===== config.mk =====
export PLATFORM = asap7
export DESIGN_NAME = life_gen_sequencer
export DESIGN_NICKNAME = d
export VERILOG_FILES = /design/src/rtl/life_pkg.sv /design/src/rtl/life_cell_rule.sv /design/src/rtl/life_gen_sequencer.sv
export SDC_FILE = /design/constraint.sdc
export NUM_CORES = 1
export LEC_CHECK = 0
export BUFFER_PORTS_ARGS = -buffer_cell BUFx2_ASAP7_75t_R
export CAP_MARGIN = 40
export CORE_MARGIN = 1.2
export CORE_UTILIZATION = 57
export CORNER = BC
export CTS_CLUSTER_SIZE = 40
export DETAILED_ROUTE_END_ITERATION = 8
export PLACE_DENSITY = 0.87
export SYNTH_ARGS = -nofsm -noshare
export SYNTH_HDL_FRONTEND = slang
export SYNTH_SLANG_ARGS = --single-unit

===== constraint.sdc =====
# times in ps, capacitances in fF
create_clock -name clk -period 550 [get_ports clk]
set_input_delay 165 -clock clk [delete_from_list [all_inputs] [get_ports clk]]
set_output_delay 165 -clock clk [all_outputs]
set_load 0.5 [all_outputs]

===== src/rtl/life_pkg.sv =====
// life_pkg: shared constants and types for the Game of Life generation sequencer.
// Holds the board dimension, the sequencer state encoding, and the bit
// positions of each neighbour within the 8-bit sides vector.
package life_pkg;

  localparam int unsigned N  = 8;
  localparam int unsigned LW = $clog2(N);

  typedef enum logic [1:0] {
    ST_IDLE    = 2'd0,
    ST_COMPUTE = 2'd1,
    ST_COMMIT  = 2'd2,
    ST_PUSH    = 2'd3
  } state_e;

  // Neighbour bit positions in sides[7:0] = {NW,N,NE,W,E,SW,S,SE}
  localparam int unsigned SIDE_NW = 7;
  localparam int unsigned SIDE_N  = 6;
  localparam int unsigned SIDE_NE = 5;
  localparam int unsigned SIDE_W  = 4;
  localparam int unsigned SIDE_E  = 3;
  localparam int unsigned SIDE_SW = 2;
  localparam int unsigned SIDE_S  = 1;
  localparam int unsigned SIDE_SE = 0;

endpackage


===== src/rtl/life_cell_rule.sv =====
// life_cell_rule: combinational single-cell Game of Life rule.
// Ports:
//   center        in  current state of the cell
//   sides[7:0]    in  the eight neighbour states
//   next_alive_c  out cell state for the next generation
module life_cell_rule (
  input  logic       center,
  input  logic [7:0] sides,
  output logic       next_alive_c
);

  logic [3:0] count;

  // Birth on exactly three neighbours, survival on two or three.
  always_comb begin
    count = '0;
    for (int i = 0; i < 8; i++) begin
      count = count + 4'(sides[i]);
    end
    next_alive_c = (count == 4'd3) || (center && (count == 4'd2));
  end

endmodule


===== src/rtl/life_gen_sequencer.sv =====
// life_gen_sequencer: owns the current/next 8x8 board, evaluates one generation
// cell by cell with toroidal wrap, commits it, then streams the board to the
// LED display controller row by row.
// Ports:
//   clk, reset          clock and synchronous active-high reset
//   load_en/row/data    seed write of one row (IDLE only, mirrored to display)
//   step                one-cycle request for a single generation
//   run                 level enable for auto-stepping every PERIOD idle cycles
//   busy                generation or display push in progress
//   done                one-cycle pulse on return to IDLE after a generation
//   gen_count           committed generations, wraps modulo 2^GCW
//   disp_we/addr/row    registered display row write port
module life_gen_sequencer #(
  parameter int unsigned N      = 8,
  parameter int unsigned PERIOD = 1000000,
  parameter int unsigned GCW    = 16
) (
  input  logic                  clk,
  input  logic                  reset,
  input  logic                  load_en,
  input  logic [$clog2(N)-1:0]  load_row,
  input  logic [N-1:0]          load_data,
  input  logic                  step,
  input  logic                  run,
  output logic                  busy,
  output logic                  done,
  output logic [GCW-1:0]        gen_count,
  output logic                  disp_we,
  output logic [$clog2(N)-1:0]  disp_addr,
  output logic [N-1:0]          disp_row
);

  import life_pkg::*;

  localparam int unsigned RW  = $clog2(N);
  localparam int unsigned KW  = 2 * RW;
  localparam int unsigned ICW = $clog2(PERIOD);

  typedef logic [N-1:0][N-1:0] board_t;

  state_e         state_q, state_d;
  logic [KW-1:0]  k_q, k_d;
  logic [ICW-1:0] idle_q, idle_d;
  board_t         cur_q, cur_d;
  board_t         nxt_q, nxt_d;
  logic [GCW-1:0] gen_q, gen_d;
  logic           busy_q, busy_d;
  logic           done_q, done_d;
  logic           dwe_q, dwe_d;
  logic [RW-1:0]  daddr_q, daddr_d;
  logic [N-1:0]   drow_q, drow_d;

  logic [RW-1:0]  r, c, rm, rp, cm, cp;
  logic           center;
  logic [7:0]     sides;
  logic           next_alive_c;

  // Neighbour gather for cell k; N is a power of two so index wrap is free.
  always_comb begin
    r      = k_q[KW-1:RW];
    c      = k_q[RW-1:0];
    rm     = r - RW'(1);
    rp     = r + RW'(1);
    cm     = c - RW'(1);
    cp     = c + RW'(1);
    center = cur_q[r][c];
    sides          = '0;
    sides[SIDE_NW] = cur_q[rm][cm];
    sides[SIDE_N]  = cur_q[rm][c];
    sides[SIDE_NE] = cur_q[rm][cp];
    sides[SIDE_W]  = cur_q[r][cm];
    sides[SIDE_E]  = cur_q[r][cp];
    sides[SIDE_SW] = cur_q[rp][cm];
    sides[SIDE_S]  = cur_q[rp][c];
    sides[SIDE_SE] = cur_q[rp][cp];
  end

  life_cell_rule u_rule (
    .center       (center),
    .sides        (sides),
    .next_alive_c (next_alive_c)
  );

  // Next-state, board update and display port logic.
  always_comb begin
    state_d = state_q;
    k_d     = k_q;
    idle_d  = '0;
    cur_d   = cur_q;
    nxt_d   = nxt_q;
    gen_d   = gen_q;
    done_d  = 1'b0;
    dwe_d   = 1'b0;
    daddr_d = daddr_q;
    drow_d  = drow_q;

    case (state_q)
      ST_IDLE: begin
        if (load_en) begin
          cur_d[load_row] = load_data;
          dwe_d           = 1'b1;
          daddr_d         = load_row;
          drow_d          = load_data;
        end else if (step) begin
          state_d = ST_COMPUTE;
          k_d     = '0;
        end else if (run && (idle_q == ICW'(PERIOD - 1))) begin
          state_d = ST_COMPUTE;
          k_d     = '0;
        end else if (run && !done_q) begin
          // The done cycle closes the generation; the interval counts after it.
          idle_d = idle_q + ICW'(1);
        end
      end
      ST_COMPUTE: begin
        nxt_d[r][c] = next_alive_c;
        k_d         = k_q + KW'(1);
        if (k_q == {KW{1'b1}}) begin
          state_d = ST_COMMIT;
        end
      end
      ST_COMMIT: begin
        cur_d   = nxt_q;
        gen_d   = gen_q + GCW'(1);
        state_d = ST_PUSH;
        k_d     = '0;
      end
      ST_PUSH: begin
        k_d = k_q + KW'(1);
        if (k_q[RW-1:0] == RW'(N - 1)) begin
          state_d = ST_IDLE;
          k_d     = '0;
          done_d  = 1'b1;
        end
      end
      default: begin
        state_d = ST_IDLE;
      end
    endcase

    // Registered push so the write lines up with the PUSH cycle itself.
    if (state_d == ST_PUSH) begin
      dwe_d   = 1'b1;
      daddr_d = k_d[RW-1:0];
      drow_d  = cur_d[k_d[RW-1:0]];
    end

    busy_d = (state_d != ST_IDLE);
  end

  always_ff @(posedge clk) begin
    if (reset) begin
      state_q <= ST_IDLE;
      k_q     <= '0;
      idle_q  <= '0;
      cur_q   <= '0;
      nxt_q   <= '0;
      gen_q   <= '0;
      busy_q  <= 1'b0;
      done_q  <= 1'b0;
      dwe_q   <= 1'b0;
      daddr_q <= '0;
      drow_q  <= '0;
    end else begin
      state_q <= state_d;
      k_q     <= k_d;
      idle_q  <= idle_d;
      cur_q   <= cur_d;
      nxt_q   <= nxt_d;
      gen_q   <= gen_d;
      busy_q  <= busy_d;
      done_q  <= done_d;
      dwe_q   <= dwe_d;
      daddr_q <= daddr_d;
      drow_q  <= drow_d;
    end
  end

  assign busy      = busy_q;
  assign done      = done_q;
  assign gen_count = gen_q;
  assign disp_we   = dwe_q;
  assign disp_addr = daddr_q;
  assign disp_row  = drow_q;

endmodule


After elaboration in Yosys (flattened, before gate mapping). Index checks and enable logic that the tools add are counted.

Input bits: 16. Logic and storage cells: 138. Output and inout port bits: 30. Bits in registers: 186.

Muxes and demuxes: 57. Reductions and logical operators: 16. $lt $le $gt $ge: 11. Equality and inequality tests: 11. Bitwise gates (word level): 3. $add $sub $neg: 14.

Operators by type and width (count): $bwmux 64 (2); $pmux 64 s2 (1); $bmux 8 s3 (4); $mux 8 (9); $mux 64 (1); $demux 8 s3 (2); $lt 3x4->1 const B (8); $bmux 1 s3 (9); $add 4x1->4 (6); $mux 6 (4); $pmux 6 s4 (1); $add 20x1->20 const B (1); $eq 20x20->1 const B (1); $add 16x1->16 const B (1); $mux 1 (14); $mux 2 (5); $ge 3x1->1 const B (3); $mux 3 (3); $eq 4x2->1 const B (2); $pmux 2 s4 (1); $add 3x1->3 const B (2); $add 6x1->6 const B (1); $eq 2x2->1 const B (3); $eq 6x6->1 const B (1); 16 further kinds (27).

Longest topological paths before layout. Gate-level depths: netlist (run 1).

Word-level depth: 16. Gate-level depth with buffers: 22.

Hierarchy. From an unflattened synthesis (run 1), not the netlist that was laid out.

Cells, all modules: 1597. Area, all modules: 188.097 µm².

Modules (own cells, without submodules): life_gen_sequencer (instances 1, cells each 1578, area each 186.289 µm²); life_cell_rule (instances 1, cells each 19, area each 1.808 µm²).

Worst setup path after synthesis (run 1). Ideal clock, no wire load.

Kind: register to register. Start: reg k_q[3]. End: reg nxt_q[0] (netlist bit). Buffers on the path: 4. Slack: 53.4 ps. Cell stages (with the launch flop): 21. Data arrival time: 488.9 ps. Path through: DFFHQNx1 -> BUFx3 -> INVx2 -> BUFx2 -> OA211x2 -> OR3x1 -> AND3x1 -> OR3x1 -> OA211x2 -> AO21x1 -> FAx1 -> XNOR2x2 -> FAx1 -> INVx1 -> FAx1 -> XOR2x2 -> OA211x2 -> OA211x2 -> BUFx6f -> BUFx3 -> AO21x1.

Word-level cells in the longest chain between the ends: 16. Elaborated cells on any way between the ends: 43.

Ends and longest elaborated chain: start, declared (RTL line life_gen_sequencer.sv:42) `logic [KW-1:0] k_q, k_d;`; start signal, assigned (RTL line life_gen_sequencer.sv:166) `k_q <= k_d;`; $add 3x1->3 (RTL line life_gen_sequencer.sv:63) `rp = r + RW'(1);`; $bmux 8 s3 (RTL line life_gen_sequencer.sv:73, life_gen_sequencer.sv:74, life_gen_sequencer.sv:75); $mux 8 (implied by the code) (RTL line life_gen_sequencer.sv:73, life_gen_sequencer.sv:74, life_gen_sequencer.sv:75); $bmux 1 s3 (on tied branches) (RTL line life_gen_sequencer.sv:75, life_gen_sequencer.sv:74); $mux 1 (on tied branches) (RTL line life_gen_sequencer.sv:75, life_gen_sequencer.sv:74); $add 1x1->2 (RTL line life_cell_rule.sv:18) `count = count + 4'(sides[i]);`; $add 4x1->4 (6 in series) (RTL line life_cell_rule.sv:18); $eq 4x2->1 (RTL line life_cell_rule.sv:20) `next_alive_c = (count == 4'd3) || (center && (count == 4'd2));`; $logic_and 1x1->1 (RTL line life_cell_rule.sv:20); $logic_or 1x1->1 (RTL line life_cell_rule.sv:20); $bwmux 64 (*) (RTL line life_gen_sequencer.sv:116) `nxt_d[r][c] = next_alive_c;`; end signal, assigned (RTL line life_gen_sequencer.sv:169) `nxt_q <= nxt_d;`; end, declared (RTL line life_gen_sequencer.sv:45) `board_t nxt_q, nxt_d;`.

Every way passes the cells marked *; elsewhere a longest branch is shown, timed or not. The select of a mux whose other input is x is not followed. A chain may end at the register's enable or synchronous reset.

Worst setup path in the final report (run 1).
Start: reg k_q[4]. End: reg nxt_q[57] (netlist bit).

The elaborated chain is that of the path after synthesis.

==> results of run 1 <==
==> area by class of cell <==
type	count	area, µm²	share of cell area (%)
multi-input combinational	1146	120	60.7
sequential	186	54.3	27.4
timing repair buffer	90	8.41	4.24
clock buffer	30	6.55	3.30
inverter	105	4.64	2.34
tap	132	3.85	1.94
clock inverter	2	0.233	0.118
==> worst paths after layout <==
path	from	endpoint	slack (ps)	cells past startpoint
setup / recovery	k_q[4]	nxt_q[57]	-23	18
hold reg to reg	disp_row[5]	disp_row[5]	43	1
hold / removal	disp_row[5]	disp_row[5]	43	1
setup reg to reg	k_q[4]	nxt_q[57]	-23	18
==> sequential cells by signal (all words and copies together), names as in the netlist, 2 cells and up <==
register / flops
cur_q: 64
nxt_q: 64
idle_q: 20
gen_count: 16
disp_row: 8
k_q: 6
disp_addr: 3
state_q: 2
==> cells in the final DEF (no fill, tap or decap), types with 45 or more instances in the layout <==
cell type	Yosys	layout
AO21x1	201	201
OA211x2	83	83
NOR2x1	81	81
INVx1	102	102
AND3x1	87	87
AND2x2	172	170
AO22x1	45	45
OR3x1	60	60
DFFHQNx1	186	184
BUFx2	99	46
OA21x2	53	53
NOR3x1	58	58
NAND2x1	90	90
==> Yosys cell counts, types with 13 or more instances <==
cell type and count:
AND2x2 172, AND3x1 87, INVx1 102, OA21x2 53, XNOR2x2 13, OA211x2 83
NAND2x1 90, NOR2x1 81, OAI21x1 23, DFFHQNx1 186, BUFx2 99, AO21x1 201
OR2x2 43, AOI211x1 14, OR3x1 60, AO22x1 45, AO221x1 15, NOR3x1 58
OA22x2 13
==> report_power, final <==
part,leakage (nW),internal (mW),switching (mW)
sequential,30.7,0.523,0.0133
combinational,100,0.0834,0.108
clock,6.49,0.339,0.199
==> logic make-up (layout without fill, tap and decap cells) <==
logic type               after synthesis  count (layout)  share of synthesized area, %
XOR/XNOR                              19              19                          1.62
adder cells (fa/ha/maj)                3               3                         0.326
AO/OA/AOI/OAI                        506             506                          30.8
flip-flops                           186             186                          28.9
buffers and inverters                219             227                          7.07
AND/OR/NAND/NOR                      618             618                          31.3
==> through the flow <==
step,instance area (µm²),worst slack [ps],std cells,utilization (%)
2_1_floorplan,188,53.4,1551,-
3_3_place_gp,190,20.8,1652,59.1
3_5_place_dp,191,11.9,1654,59.2
4_1_cts,198,15.0,1686,61.3
5_1_grt,198,-4.25,1691,61.5
6_report,198,-23.0,1691,61.5
==> routing by layer <==
| metal | vias to the layer above | GRT usage [%] | share of wire, % |
|---|---|---|---|
| M7 | - | 0 | 0 |
| M6 | 0 | 0 | 0.020 |
| M5 | 2 | 4.50 | 4.4 |
| M4 | 191 | 4.79 | 17 |
| M3 | 1562 | 27.4 | 48 |
| M2 | 7962 | 30.3 | 30 |
| M1 | 5463 | - | - |
==> timing repair <==
action | in CTS | in global routing
setup buffers | 0 | 5
setup endpoints to repair | 0 | 64
resized for setup | 0 | 5
==> impl_metrics.toml, run 1 <==
[clock_tree]
cts_buffer_depth = 2
cts_tree = "done"
clk_transition_reported_paths_ps = 15
cts_hold_buf = 0
cts_buffers = 17
numClockSinks = 186
clock_latency_ps = 72
clockRootBuffer = "BUFx4"
htree_num_levels = 4

[job]
drv_cap = 0

[route]
dr_wl_m4_um = 867
vias = 15200
route.m3.wl_um = 2400
antenna_left = 0
drt_iter0_drc = 545
via_per_inst = 8.98
drc = 0
drt_pass1_iterations = 4
wl_per_cell_um = 2.95
wl_m2_um = 1500
wl_um = 4990

[timing]
tns_ps = -1044
holdWs_ps = 42.9
slew_violations = 0
fin_crit_sh_pct = 104
maxSlewHeadroom_pct = 35.5
fin_ws_ps = -23.0
fin_skew_ps = 10.3
timing.final.crit_period_ps = 573
tightestPinTransition_ps = 206
rsz0062_at_grt = "yes"
max_freq_ghz = 1.75
hold_violations = 0
setup_viol = 64

[grt]
grt_start_max_net_pins = 66
first_global_vias = 13200
grt.overflow.total = 0
track_usage_pct = 13.8
grt_pass1_wl_um = 7350

[placed_design]
io_buffers = 45
place.gp.congestion = 0.631
hpwl_um = 3490

[layout]
synthToLayoutAreaGrowth_pct = 5.61
fill_cells = 1563
fin_nets = 1565
drive_above_1_share_pct = 34.2
num_antenna_cells = 0

[die]
dieArea_um2 = 422
die_h_um = 20.6
die_w_um = 20.6
core-area_um2 = 322
rows = 66
start_util_pct = 58.3
io_pins = 46

[worst_setup_path]
path_max_fanout = 55
max_stage_delay_ps = 56
start_kind = "register"
crit_family = "compound AO/OA/AOI/OAI gates"
critical_path_class = "reg -> reg"
worstSetupEndpointType = "register"
crit_chain = "BUFx24 -> NOR3x1 -> AND2x2 -> AOI221x1 -> AND3x1 -> OA21x2 -> AO21x1 -> AO21x1 -> FAx1 -> XNOR2x2 -> FAx1 -> INVx1 -> FAx1 -> XOR2x2 -> OA211x2 -> OA211x2 -> BUFx4f -> AO21x1"
arrival_ps = 633
cp_num_buf_inv = 3
cp.required_ps = 610
critPathSlowestCell = "DFFHQNx2"

[yosys]
synth-seq-cells = 186
synth-main-ff-cell = "DFFHQNx1"
yosysTopAreaCell = "DFFHQNx1"
synth_cell_types = 40
async_flop_share_pct = 0
netlist_area_um2 = 188
yosys_warnings = 1
synth_top_area_share_pct = 28.9
synth_nets = 1570
syn_area_per_cell_um2 = 0.121
synthCells = 1551
synth_area_leaders = "DFFHQNx1 (29%), AO21x1 (9.4%), AND2x2 (8.0%), OA211x2 (5.2%), NOR3x1 (5.0%)"
ys_seq_area_share_pct = 28.9

[power]
p_total_mw = 1.27
powerDensity_mw_per_mm2 = 6380
leakagePower_nw = 138
ir_drop_v = 0.00328

[outcome]
violations = "negative setup slack"
status = "finished with violations"

[min_path]
hp-class = "reg -> reg"
Note: power is estimated with default switching activity, not from simulation.
==> run 2, diff against run 1 <==
ABC_AREA = 1   (was unset)
==> run 2 against run 1 <==
Compared with the run above: the run now ends clean; sequential share of layout area shrank 1.8 points; critical path type unchanged; via count grew 3.8%; die area grew 6.8%; routed wire length shrank 0.96%; largest power group is now sequential cells; count of clock-buffer cells in the layout shrank 12; power grew 1.4%; maximum frequency grew 7.1%.
==> impl_metrics.toml, run 2 <==
[job]
drv_cap = 0

[route]
antenna_left = 0
vias = 15800
drc = 0
wl_per_cell_um = 2.57
drt_iter0_drc = 375
drt_pass1_iterations = 4
via_per_inst = 8.21
wl_um = 4940

[clock_tree]
clock_latency_ps = 70
cts_hold_buf = 0
cts_tree = "done"
cts_resized = 0
clockRootBuffer = "BUFx4"
numClockSinks = 186
cts_buffer_depth = 2
htree_num_levels = 4
clk_transition_reported_paths_ps = 17
post-cts-setup-buffers = 0
cts_buffers = 17

[power]
p_sw_mw = 0.435
ir_drop_v = 0.00299
clkPwrFrac_pct = 38.0
combPwrFrac_pct = 20.4
powerDensity_mw_per_mm2 = 6040
p_int_mw = 0.849
p_seq_share_pct = 41.5
p_total_mw = 1.28
switching_share_pct = 33.9
leakagePower_nw = 142

[die]
rows = 69
dieArea_um2 = 451
die_w_um = 21.2
start_util_pct = 57.8
io_pins = 46
die_h_um = 21.2
core-area_um2 = 350

[worst_setup_path]
critical_path_class = "reg -> reg"
cp_num_buf_inv = 5
arrival_ps = 590
regToRegEndpoint = "nxt_q[33]"
rr_worst_depth = 21
path_max_fanout = 29
crit_path_frequent_cell = "OAI21x1"
r2r_slack_ps = 15
r2r-start = "k_q[3]"
crit_family = "compound AO/OA/AOI/OAI gates"
cp.required_ps = 605
worstSetupEndpointType = "register"
max_stage_delay_ps = 58
start_kind = "register"
crit_chain = "INVx2 -> BUFx6f -> NOR2x1 -> OAI21x1 -> AOI21x1 -> OAI21x1 -> AO21x1 -> AO21x1 -> OAI21x1 -> FAx1 -> INVx1 -> XOR2x2 -> FAx1 -> INVx1 -> FAx1 -> OAI21x1 -> OAI21x1 -> AOI21x1 -> NAND2x2 -> BUFx3 -> AOI21x1"
critPathSlowestCell = "DFFHQNx2"

[yosys]
synth_cell_types = 39
synth_common_cells = "INVx1 (221), NOR2x1 (196), DFFHQNx1 (186), OAI21x1 (184), AOI21x1 (182)"
syn_area_per_cell_um2 = 0.114
synthCells = 1772
synth_nets = 1791
async_flop_share_pct = 0
synth_top_area_share_pct = 26.8
yosysMostFrequentCell = "INVx1"
synth_area_leaders = "DFFHQNx1 (27%), OAI21x1 (11%), AOI21x1 (10%), NOR2x1 (8.5%), AO21x1 (6.2%)"
yosysTopAreaCell = "DFFHQNx1"
netlist_area_um2 = 202
synth-seq-cells = 186
ys_seq_area_share_pct = 26.8
yosys_warnings = 1
synth-main-ff-cell = "DFFHQNx1"

[placed_design]
hpwl_um = 3720
place.gp.congestion = 0.648
io_buffers = 45

[timing]
hold_violations = 0
max_freq_ghz = 1.87
fin_skew_ps = 7.05
maxSlewHeadroom_pct = 51.4
slew_violations = 0
rsz0062_at_grt = "no"
setup_viol = 0
tightestPinTransition_ps = 155
fin_crit_sh_pct = 97.2
timing.final.crit_period_ps = 535
tns_ps = 0

[layout]
num_antenna_cells = 0
synthToLayoutAreaGrowth_pct = 5.10
reg_top3 = "cur_q: 64 flops, nxt_q: 64 flops, idle_q: 20 flops"
drive_above_1_share_pct = 22.3
final_cell_mix = "INVx1 (219), NOR2x1 (195), DFFHQNx1 (185), OAI21x1 (184), AOI21x1 (182)"
post-route-util_pct = 60.7
fin_nets = 1788
layout_commonest_cell = "INVx1"

[min_path]
hp-class = "reg -> reg"
hold_end = "disp_row[3]"
min-delay-start = "disp_row[3]"
worstHoldPathCells = 2

[grt]
grt_pass1_wl_um = 7640
track_usage_pct = 13.2
grt_start_max_net_pins = 39
first_global_vias = 14200
grt.overflow.total = 0

[outcome]
status = "finished, final reports clean"
[run 2: stage by stage]
stage	hold slack (ps)	instance area (µm²)	instances	setup slack, ps
after detailed placement	45.6	205	1888	28.5
after global placement	44.2	204	1886	37.8
final	45.8	213	1920	15.2
after global routing	46.8	213	1920	3.73
after CTS	46.1	212	1920	29.2
after floorplan	43.4	202	1772	74.3
[run 2: kinds of logic after synthesis]
logic type | count (synthesis) | synth area share (%)
compound gates | 700 | 38.4
xor+xnor | 11 | 0.872
fa+ha+maj | 3 | 0.303
buf+inv | 327 | 9.42
flops | 186 | 26.8
simple gates | 545 | 24.2
[run 2: worst min-delay path: cells and delay by family (launching register included)]
kind,cells,cell delay (ps)
flip-flops,1,38
AO/OA/AOI/OAI,2,21
[run 2: power groups by stage]
stage,combinational [mW],clock (mW),sequential [mW]
floorplan,0.242,0,0.548
global placement,0.250,0,0.551
detailed placement,0.255,0,0.551
CTS,0.255,0.487,0.534
global route,0.269,0.504,0.533
finish,0.262,0.488,0.533
[run 2: how the worst max path moves through the flow]
stage,slack (ps),end,from,depth (start not counted)
after detailed placement,28,nxt_q[18],k_q[3],20
after global routing,4,nxt_q[8],k_q[3],21
after CTS,29,nxt_q[13],k_q[3],20
after floorplan,74,nxt_q[0],k_q[3],22
final,15,nxt_q[33],k_q[3],21
after global placement,38,nxt_q[22],k_q[3],21
[run 2: area by class of cell]
| type | instances | area [µm²] |
|---|---|---|
| clock buffer | 18 | 3.81 |
| clock inverter | 14 | 3.95 |
| fill | 1683 | 137 |
| inverter | 225 | 10.0 |
| multi-input combinational | 1259 | 129 |
| sequential | 186 | 54.3 |
| tap | 138 | 4.02 |
| timing repair buffer | 80 | 7.51 |
[run 2: routing by layer]
| metal | part of all wire [%] | wire length [µm] | track usage, % |
|---|---|---|---|
| M2 | 31 | 1550 | 29.5 |
| M3 | 49 | 2430 | 26.5 |
| M4 | 15 | 733 | 3.89 |
| M5 | 4.5 | 221 | 4.34 |
| M6 | 0 | 0 | 0 |
| M7 | 0.16 | 8 | 0.174 |
